--- src/rtl/ram_ctrl_pkg.sv ---
// Shared types and constants for the program/data RAM access controller.
// Latency: n/a (types only).
// Backpressure: n/a.
package ram_ctrl_pkg;

    typedef enum logic [1:0] {
        IDLE   = 2'd0,
        ADDR   = 2'd1,
        ACCESS = 2'd2,
        RESP   = 2'd3
    } ram_ctrl_state_t;

    typedef enum logic {
        FETCH = 1'b0,
        DATA  = 1'b1
    } ram_owner_t;

    localparam logic SEL_PROGRAM = 1'b0;
    localparam logic SEL_DATA    = 1'b1;

endpackage

--- src/rtl/ram_arbiter_rr.sv ---
// Two-way tie-breaker between fetch and load/store, with fixed data priority option.
// Latency: combinational grant; last-grant register updates on the accepting edge.
// Backpressure: grant is only consumed when update_i is high (controller in IDLE).
module ram_arbiter_rr
    import ram_ctrl_pkg::*;
#(
    parameter int unsigned PRIO_DATA = 0
) (
    input  logic       clk_i,
    input  logic       rst_ni,
    input  logic       fetch_req_i,
    input  logic       data_req_i,
    input  logic       update_i,
    output logic       grant_vld_o,
    output ram_owner_t grant_owner_o
);

    // Owner of the most recent accepted grant; reset to DATA so the first tie goes to fetch.
    ram_owner_t r_lastGrant;

    // Pick a winner: single requester wins outright; a tie uses priority or alternation.
    always_comb begin
        grant_vld_o   = fetch_req_i | data_req_i;
        grant_owner_o = FETCH;
        if (fetch_req_i && data_req_i) begin
            if (PRIO_DATA != 0) begin
                grant_owner_o = DATA;
            end else begin
                grant_owner_o = (r_lastGrant == DATA) ? FETCH : DATA;
            end
        end else if (data_req_i) begin
            grant_owner_o = DATA;
        end
    end

    // Remember who was served last, only when the controller actually takes the grant.
    always_ff @(posedge clk_i or negedge rst_ni) begin
        if (!rst_ni) begin
            r_lastGrant <= DATA;
        end else if (update_i && grant_vld_o) begin
            r_lastGrant <= grant_owner_o;
        end
    end

endmodule

--- src/rtl/ram_access_ctrl.sv ---
// Sequences fetch and load/store accesses onto the shared program/data RAM.
// Latency: request seen in IDLE at cycle N -> address N+1, access N+2, done N+3.
// Backpressure: requests are levels held until done; one access in flight at a time.
module ram_access_ctrl
    import ram_ctrl_pkg::*;
#(
    parameter int unsigned ADDR_W    = 8,
    parameter int unsigned DATA_W    = 8,
    parameter int unsigned PRIO_DATA = 0
) (
    input  logic              i_clk,
    input  logic              i_nReset,
    input  logic              i_fetchReq,
    input  logic [ADDR_W-1:0] i_fetchAddr,
    output logic              o_fetchDone,
    output logic [DATA_W-1:0] o_fetchData,
    input  logic              i_dataReq,
    input  logic              i_dataWe,
    input  logic [ADDR_W-1:0] i_dataAddr,
    input  logic [DATA_W-1:0] i_dataWData,
    output logic              o_dataDone,
    output logic [DATA_W-1:0] o_dataRData,
    output logic [ADDR_W-1:0] o_ramAddress,
    output logic              o_ramAddressEn,
    output logic [DATA_W-1:0] o_ramWriteData,
    output logic              o_ramWriteEn,
    output logic              o_ramReadDataSelect,
    output logic              o_ramOutEnable,
    input  logic [DATA_W-1:0] i_ramReadData,
    output logic              o_busy
);

    ram_ctrl_state_t   state_q, state_d;
    ram_owner_t        owner_q;
    logic [ADDR_W-1:0] addr_q;
    logic              we_q;
    logic [DATA_W-1:0] wdata_q;
    logic [DATA_W-1:0] fetch_data_q;
    logic [DATA_W-1:0] data_rdata_q;

    logic              grant_vld;
    ram_owner_t        grant_owner;
    logic              grant_take;
    logic              addr_en;
    logic              write_en;
    logic              out_en;
    logic              fetch_done;
    logic              data_done;

    ram_arbiter_rr #(
        .PRIO_DATA (PRIO_DATA)
    ) u_arb (
        .clk_i         (i_clk),
        .rst_ni        (i_nReset),
        .fetch_req_i   (i_fetchReq),
        .data_req_i    (i_dataReq),
        .update_i      (grant_take),
        .grant_vld_o   (grant_vld),
        .grant_owner_o (grant_owner)
    );

    // State register; reset aborts any access in flight.
    always_ff @(posedge i_clk or negedge i_nReset) begin
        if (!i_nReset) begin
            state_q <= IDLE;
        end else begin
            state_q <= state_d;
        end
    end

    // Next state and RAM strobes; the address strobe always precedes the write strobe by one cycle.
    always_comb begin
        state_d    = state_q;
        grant_take = 1'b0;
        addr_en    = 1'b0;
        write_en   = 1'b0;
        out_en     = 1'b0;
        fetch_done = 1'b0;
        data_done  = 1'b0;
        case (state_q)
            IDLE: begin
                if (grant_vld) begin
                    grant_take = 1'b1;
                    state_d    = ADDR;
                end
            end
            ADDR: begin
                addr_en = 1'b1;
                state_d = ACCESS;
            end
            ACCESS: begin
                if (we_q) begin
                    write_en = 1'b1;
                end else begin
                    out_en = 1'b1;
                end
                state_d = RESP;
            end
            RESP: begin
                if (owner_q == DATA) begin
                    data_done = 1'b1;
                end else begin
                    fetch_done = 1'b1;
                end
                state_d = IDLE;
            end
            default: state_d = IDLE;
        endcase
    end

    // Freeze the winning request at grant so later input changes cannot disturb the access.
    always_ff @(posedge i_clk or negedge i_nReset) begin
        if (!i_nReset) begin
            owner_q <= FETCH;
            addr_q  <= '0;
            we_q    <= 1'b0;
            wdata_q <= '0;
        end else if (grant_take) begin
            owner_q <= grant_owner;
            if (grant_owner == DATA) begin
                addr_q  <= i_dataAddr;
                we_q    <= i_dataWe;
                wdata_q <= i_dataWData;
            end else begin
                // A fetch is always a read, whatever the store port is showing.
                addr_q  <= i_fetchAddr;
                we_q    <= 1'b0;
                wdata_q <= '0;
            end
        end
    end

    // Capture the RAM bus only while it is driven, into the owning port's result register.
    always_ff @(posedge i_clk or negedge i_nReset) begin
        if (!i_nReset) begin
            fetch_data_q <= '0;
            data_rdata_q <= '0;
        end else if (out_en) begin
            if (owner_q == DATA) begin
                data_rdata_q <= i_ramReadData;
            end else begin
                fetch_data_q <= i_ramReadData;
            end
        end
    end

    assign o_ramAddress        = addr_q;
    assign o_ramAddressEn      = addr_en;
    assign o_ramWriteData      = wdata_q;
    assign o_ramWriteEn        = write_en;
    assign o_ramOutEnable      = out_en;
    assign o_ramReadDataSelect = (owner_q == DATA) ? SEL_DATA : SEL_PROGRAM;
    assign o_fetchDone         = fetch_done;
    assign o_dataDone          = data_done;
    assign o_fetchData         = fetch_data_q;
    assign o_dataRData         = data_rdata_q;
    assign o_busy              = (state_q != IDLE);

endmodule

--- config.mk ---
export PLATFORM = ihp-sg13g2
export DESIGN_NAME = ram_access_ctrl
export DESIGN_NICKNAME = d
export VERILOG_FILES = /design/src/rtl/ram_ctrl_pkg.sv /design/src/rtl/ram_arbiter_rr.sv /design/src/rtl/ram_access_ctrl.sv
export SDC_FILE = /design/constraint.sdc
export NUM_CORES = 1
export LEC_CHECK = 0
export BUFFER_PORTS_ARGS = -buffer_cell sg13g2_buf_2
export CAP_MARGIN = 20
export CORE_MARGIN = 18
export CORE_UTILIZATION = 30
export DETAILED_ROUTE_END_ITERATION = 8
export HOLD_SLACK_MARGIN = 0.03
export PLACE_DENSITY_LB_ADDON = 0.05
export RECOVER_POWER = 100
export SLEW_MARGIN = 20
export SYNTH_ARGS = -nofsm -noshare
export SYNTH_HDL_FRONTEND = slang
export SYNTH_SLANG_ARGS = --single-unit
--- constraint.sdc ---
create_clock -name i_clk -period 2.25 [get_ports i_clk]
set_clock_uncertainty 0.05 [all_clocks]
set_input_delay 0.1125 -clock i_clk [delete_from_list [all_inputs] [get_ports i_clk]]
set_output_delay 0.1125 -clock i_clk [all_outputs]
set_load 0.05 [all_outputs]
==> impl_metrics.ini, run 1 <==
[status]
status = finished, final reports clean

[min_path]
holdCritPathClass = in -> async

[setup_path]
critPathKind = reg -> reg
worstPathMaxFanout = 8
worstRegToRegCells = 3
worst_setup_path_start_kind = flip-flop
rr_startpoint = state_q[1]
cp-startpoint = state_q[1]
worstSetupEndpointType = flip-flop
r2r-end = o_fetchData[7]
arrival_ps = 1540
critical_path.endpoint = o_fetchData[7]
r2r_setup_slack_ps = 770
cp_data_required_time_ps = 2310

[sta]
rsz0062_at_grt = false
setup_tns_ps = 0
slew_headroom_pct = 68.2
slew_violations = 0
worst_slew_pin_slew_ps = 797
fmax_ghz = 0.674
hold_slack_ps = 121
min_period_ps = 1480
period_share_pct = 65.9
setup_viol = 0
finalHoldViolCount = 0
drv_fanout = 0

[run]
cap_violations = 0

[synthesis]
synth_largest_area_cell = dfrbpq_1
yosysTopAreaCellShare_pct = 59.3
syn_avg_cell_area_um2 = 19.7
netlist-cell-type-count = 20
ys_seq_area_share_pct = 59.3
syn_area_um2 = 3060
synth_cells = 155
yosysMostFrequentCell = dfrbpq_1
synth_commonest_cells = dfrbpq_1 (37), a21oi_1 (18), o21ai_1 (17)
ys.warnings.count = 1
ys_ff_latch = 37
synthTopCellsByArea = dfrbpq_1 (59%), mux2_1 (9.5%), a21oi_1 (5.3%), o21ai_1 (5.0%), a221oi_1 (3.8%)
synth-main-ff-cell = dfrbpq_1
syn_nets = 192

[placement]
dp_hpwl_um = 5820
post_dp_cell_area_um2 = 3780
routabilityCongestion = 0.523
portBuffers = 75

[clock_tree]
cts_buffers = 9
h-tree-depth = 3
clock_path_buffers = 2
clk_latency_ps = 230
clk_pin_slew_ps = 40
clockRootBuffer = buf_4
tritoncts = built
cts_resized = 0
cts_sinks = 37

[power]
p_per_area_nw_per_um2 = 687
p_leak_nw = 374
peakVddDrop_mv = 3.90

[route]
dr.first_iter.drc_count = 60
drc = 0
wl_per_cell_um = 27.0
num_vias = 1525
dr.pass1.iters = 4
vias_per_cell = 5.55
wl_um = 7430
postRouteAntennaNets = 0

[die]
core_um2 = 9860
die-area_um2 = 18800
fp.dieW_um = 137
taps = 0
pin_count = 76
start_util_pct = 31.0
die_y_um = 137
row_count = 26

[grt]
use_metal4_pct = 0
grt_pass1_wl_um = 11500
grtUsagemetal2_pct = 14.0
top_usage_layer = Metal2
grt_antenna_before_repair = 0
use_metal3_pct = 8.94
grt_usage_pct = 5.58
grt_max_degree = 9
gr-total-overflow = 0
grt_pass1_vias = 1683

[final_layout]
final_nets = 311
drive_above_1_share_pct = 16.0
num_antenna_cells = 0
syn_to_final_growth_pct = 38.9
stdcell_area_um2 = 4250
==> logic make-up (layout without fill, tap and decap cells) <==
| logic type | count (synthesis) | in the layout | share of synthesized area [%] |
|---|---|---|---|
| xor gates and xnor gates | 1 | 1 | 0.475 |
| DFF | 37 | 37 | 59.3 |
| and+or+nand+nor | 35 | 35 | 11.5 |
| AOI/OAI and AO/OA | 43 | 43 | 14.2 |
| buffers and inverters | 23 | 143 | 5.10 |
| muxes | 16 | 16 | 9.50 |
==> metrics by stage <==
step | util, % | instances | setup slack [ps] | power, mW
floorplan | - | 155 | 1170 | 2.30
finish | 43.1 | 275 | 767 | 2.92
global placement | 38.4 | 238 | 1100 | 2.68
detailed placement | 38.4 | 238 | 1080 | 2.69
CTS | 43.4 | 271 | 1070 | 3.03
global route | 43.1 | 275 | 618 | 3.07
==> per-layer routing <==
metal	share of wire [%]	up-vias	routed length [µm]
Metal1	-	822	-
Metal3	45	6	3370
Metal5	0	-	0
Metal4	0.44	0	33
Metal2	54	697	4020
==> critical path: stages (launching register included) <==
cell	delay [ps]
dfrbpq_1	250
nand2b_1	140
nor3_1	640
mux2_1	290
==> layout make-up <==
type | instances | area (µm²)
fill | 624 | 5610
sequential | 37 | 1810
timing repair buffer | 118 | 1140
multi-input combinational | 95 | 1070
clock buffer | 9 | 131
inverter | 13 | 72.6
clock inverter | 3 | 16.3
==> registers in the layout (all words and copies together), names as in the netlist <==
| signal | count |
|---|---|
| u_arb.r_lastGrant | 1 |
| o_dataRData | 8 |
| o_ramWriteData | 8 |
| owner_q | 1 |
| state_q | 2 |
| o_fetchData | 8 |
| o_ramAddress | 8 |
| we_q | 1 |
==> placed cells by master, fill, tap and decap left out <==
cell            n
or2_1           2
mux2_1         16
nor3_1          3
nand4_1         9
nor2b_1         2
and3_1          2
dfrbpq_1       37
inv_1          15
o21ai_1        17
buf_4           9
nand2b_1        2
and2_1          9
xor2_1          1
buf_2          34
dlygate4sd3_1  25
a221oi_1        8
nor2_1          6
inv_2           1
a21oi_1        18
buf_1          59
==> timing repair <==
| item | CTS | global route |
|---|---|---|
| hold buffers | 21 | 4 |
| setup endpoints to repair | 0 | 0 |
| setup buffers | 0 | 0 |
| endpoints found under the hold margin | 22 | 6 |
==> worst min-delay path by stage <==
stage / from / to / slack, ps / depth (start not counted)
floorplan: i_nReset / o_dataRData[0] / 160 / 0
global placement: o_ramAddress[1] / o_ramAddress[1] / 220 / 2
detailed placement: o_ramAddress[7] / o_ramAddress[7] / 220 / 2
CTS: i_ramReadData[0] / o_dataRData[0] / 30 / 2
global route: i_nReset / o_ramAddress[6] / 120 / 1
finish: i_nReset / o_ramWriteData[6] / 120 / 1
==> report_power, final <==
part           internal (mW)  switching [mW]
combinational          0.357           0.838
sequential              1.31           0.105
clock                  0.150           0.151
total                   1.82            1.09
Power figures use the tool's default switching activity.
==> run 2: changes to the inputs <==
Clock period 2.25 ns to 1.4 ns, I/O delays scaled along.
==> run 2 against run 1 <==
Critical path type unchanged. Global-route usage up 0.27 points. Routed wire length up 6.3%. Setup slack worse by 590 ps. Non-clock buffer count up 4. Sequential cell count unchanged. Final area up 1.2%. Worst hold slack worse by 1.6 ps. Via count up 3.5%. Combinational power up 61%. Power up 62%.
==> impl_metrics.ini, run 2 (synthesized netlist as in run 1, its figures left out) <==
[die]
fp.dieW_um = 137
taps = 0
die-area_um2 = 18800
pin_count = 76
row_count = 26
core_um2 = 9860
die_y_um = 137
start_util_pct = 31.0

[final_layout]
final_nets = 315
num_antenna_cells = 0
most-common-layout-cells = buf_1 (60), dfrbpq_1 (37), buf_2 (35)
syn_to_final_growth_pct = 40.5
layout_commonest_cell = buf_1
drive_above_1_share_pct = 16.1

[power]
swShare_pct = 37.8
internal_power_mw = 2.93
peakVddDrop_mv = 6.26
p_leak_nw = 370
p_sw_mw = 1.78
clkPwrFrac_pct = 10.6
totalPowerFinal_mw = 4.71
p_per_area_nw_per_um2 = 1100
pwr-share-comb_pct = 40.9
p_seq_share_pct = 48.5

[sta]
period_share_pct = 87.5
finalHoldViolCount = 0
worst_slew_pin_slew_ps = 240
rsz0062_at_grt = false
drv_fanout = 0
setup_tns_ps = 0
setup_viol = 0
slew_violations = 0
min_period_ps = 1230
fmax_ghz = 0.816
slew_headroom_pct = 90.4

[min_path]
holdCritPathClass = in -> reg

[clock_tree]
tritoncts = built
h-tree-depth = 3
clk_latency_ps = 230
clk_pin_slew_ps = 40
clockRootBuffer = buf_4
clock_path_buffers = 2
cts_buffers = 9
cts_sinks = 37
cts_resized = 0

[route]
highest_layer = Metal4
wl_metal3_um = 3530
drt-metal2-wl_um = 4320
vias_per_cell = 5.66
num_vias = 1579
drc = 0
wl_um = 7890
postRouteAntennaNets = 0
dr.first_iter.drc_count = 94
metal4_length_um = 47
dr.pass1.iters = 4
wl_per_cell_um = 28.3

[grt]
grt_pass1_vias = 1655
grt_pass1_wl_um = 11700
gr-total-overflow = 0
grt_max_degree = 9
grt_usage_pct = 5.85
grt_antenna_before_repair = 0

[run]
cap_violations = 0

[placement]
portBuffers = 75
dp_hpwl_um = 5920
routabilityCongestion = 0.550

[setup_path]
worstPathMaxFanout = 7
worst_setup_path_start_kind = flip-flop
worstSetupEndpointType = flip-flop
cp_data_required_time_ps = 1450
critPathKind = reg -> reg
arrival_ps = 1280

[status]
status = finished, final reports clean
-- run 2: cell count changes in the layout (fill, tap and decap cells not counted), sizes merged --
cell         previous run  this run
dlygate4sd3            25        27
buf                   102       104
-- run 2: cell type report --
type                       count  area, µm²
inverter                      13       72.6
multi-input combinational     95       1070
clock inverter                 3       16.3
sequential                    37       1810
timing repair buffer         122       1190
clock buffer                   9        131
fill                         623       5560
-- run 2: path summary, 6_finish.rpt --
check	from	end	slack (ps)	depth (start not counted)
worst max-delay path	state_q[1]	we_q	170	5
worst min-delay path	i_dataAddr[5]	o_ramAddress[5]	120	4
worst max register to register	state_q[1]	we_q	170	5
worst min register to register	o_ramAddress[7]	o_ramAddress[7]	240	2
max in group asynchronous	i_nReset	o_fetchData[1]	530	3
min in group asynchronous	i_nReset	o_ramAddress[5]	480	2
-- run 2: worst max-delay path, stage by stage, from the launching register on --
cell           delay [ps]
dfrbpq_1              230
nor2_1                150
buf_1                 130
nand4_1               110
dlygate4sd3_1         400
o21ai_1                30
-- run 2: per-stage QoR --
stage / hold WS (ps) / std cells / area, µm² / util, % / setup slack (ps)
after floorplan: 117 / 155 / 3060 / - / 315
after global placement: 195 / 240 / 3800 / 38.5 / 327
after detailed placement: 195 / 240 / 3800 / 38.5 / 304
after CTS: 36.9 / 278 / 4370 / 44.3 / 152
after global routing: 109 / 279 / 4290 / 43.6 / 70.4
final: 120 / 279 / 4290 / 43.6 / 174
-- run 2: power groups by stage --
stage	clock network [mW]	logic [mW]	registers [mW]
after floorplan	0	0.709	2.99
after global placement	0	2.00	2.31
after detailed placement	0	2.02	2.32
after CTS	0.512	2.08	2.31
after global routing	0.565	2.07	2.33
final	0.498	1.93	2.28
-- run 2: layer usage --
metal,GRT usage [%],up-vias
Metal3,9.09,15
Metal2,15.1,738
Metal1,-,826
Metal5,0,-
Metal4,0,0
-- run 2: what timing repair did --
| action | CTS | global route |
|---|---|---|
| setup buffers | 0 | 0 |
| hold endpoints to repair | 33 | 3 |
| hold buffers | 26 | 1 |
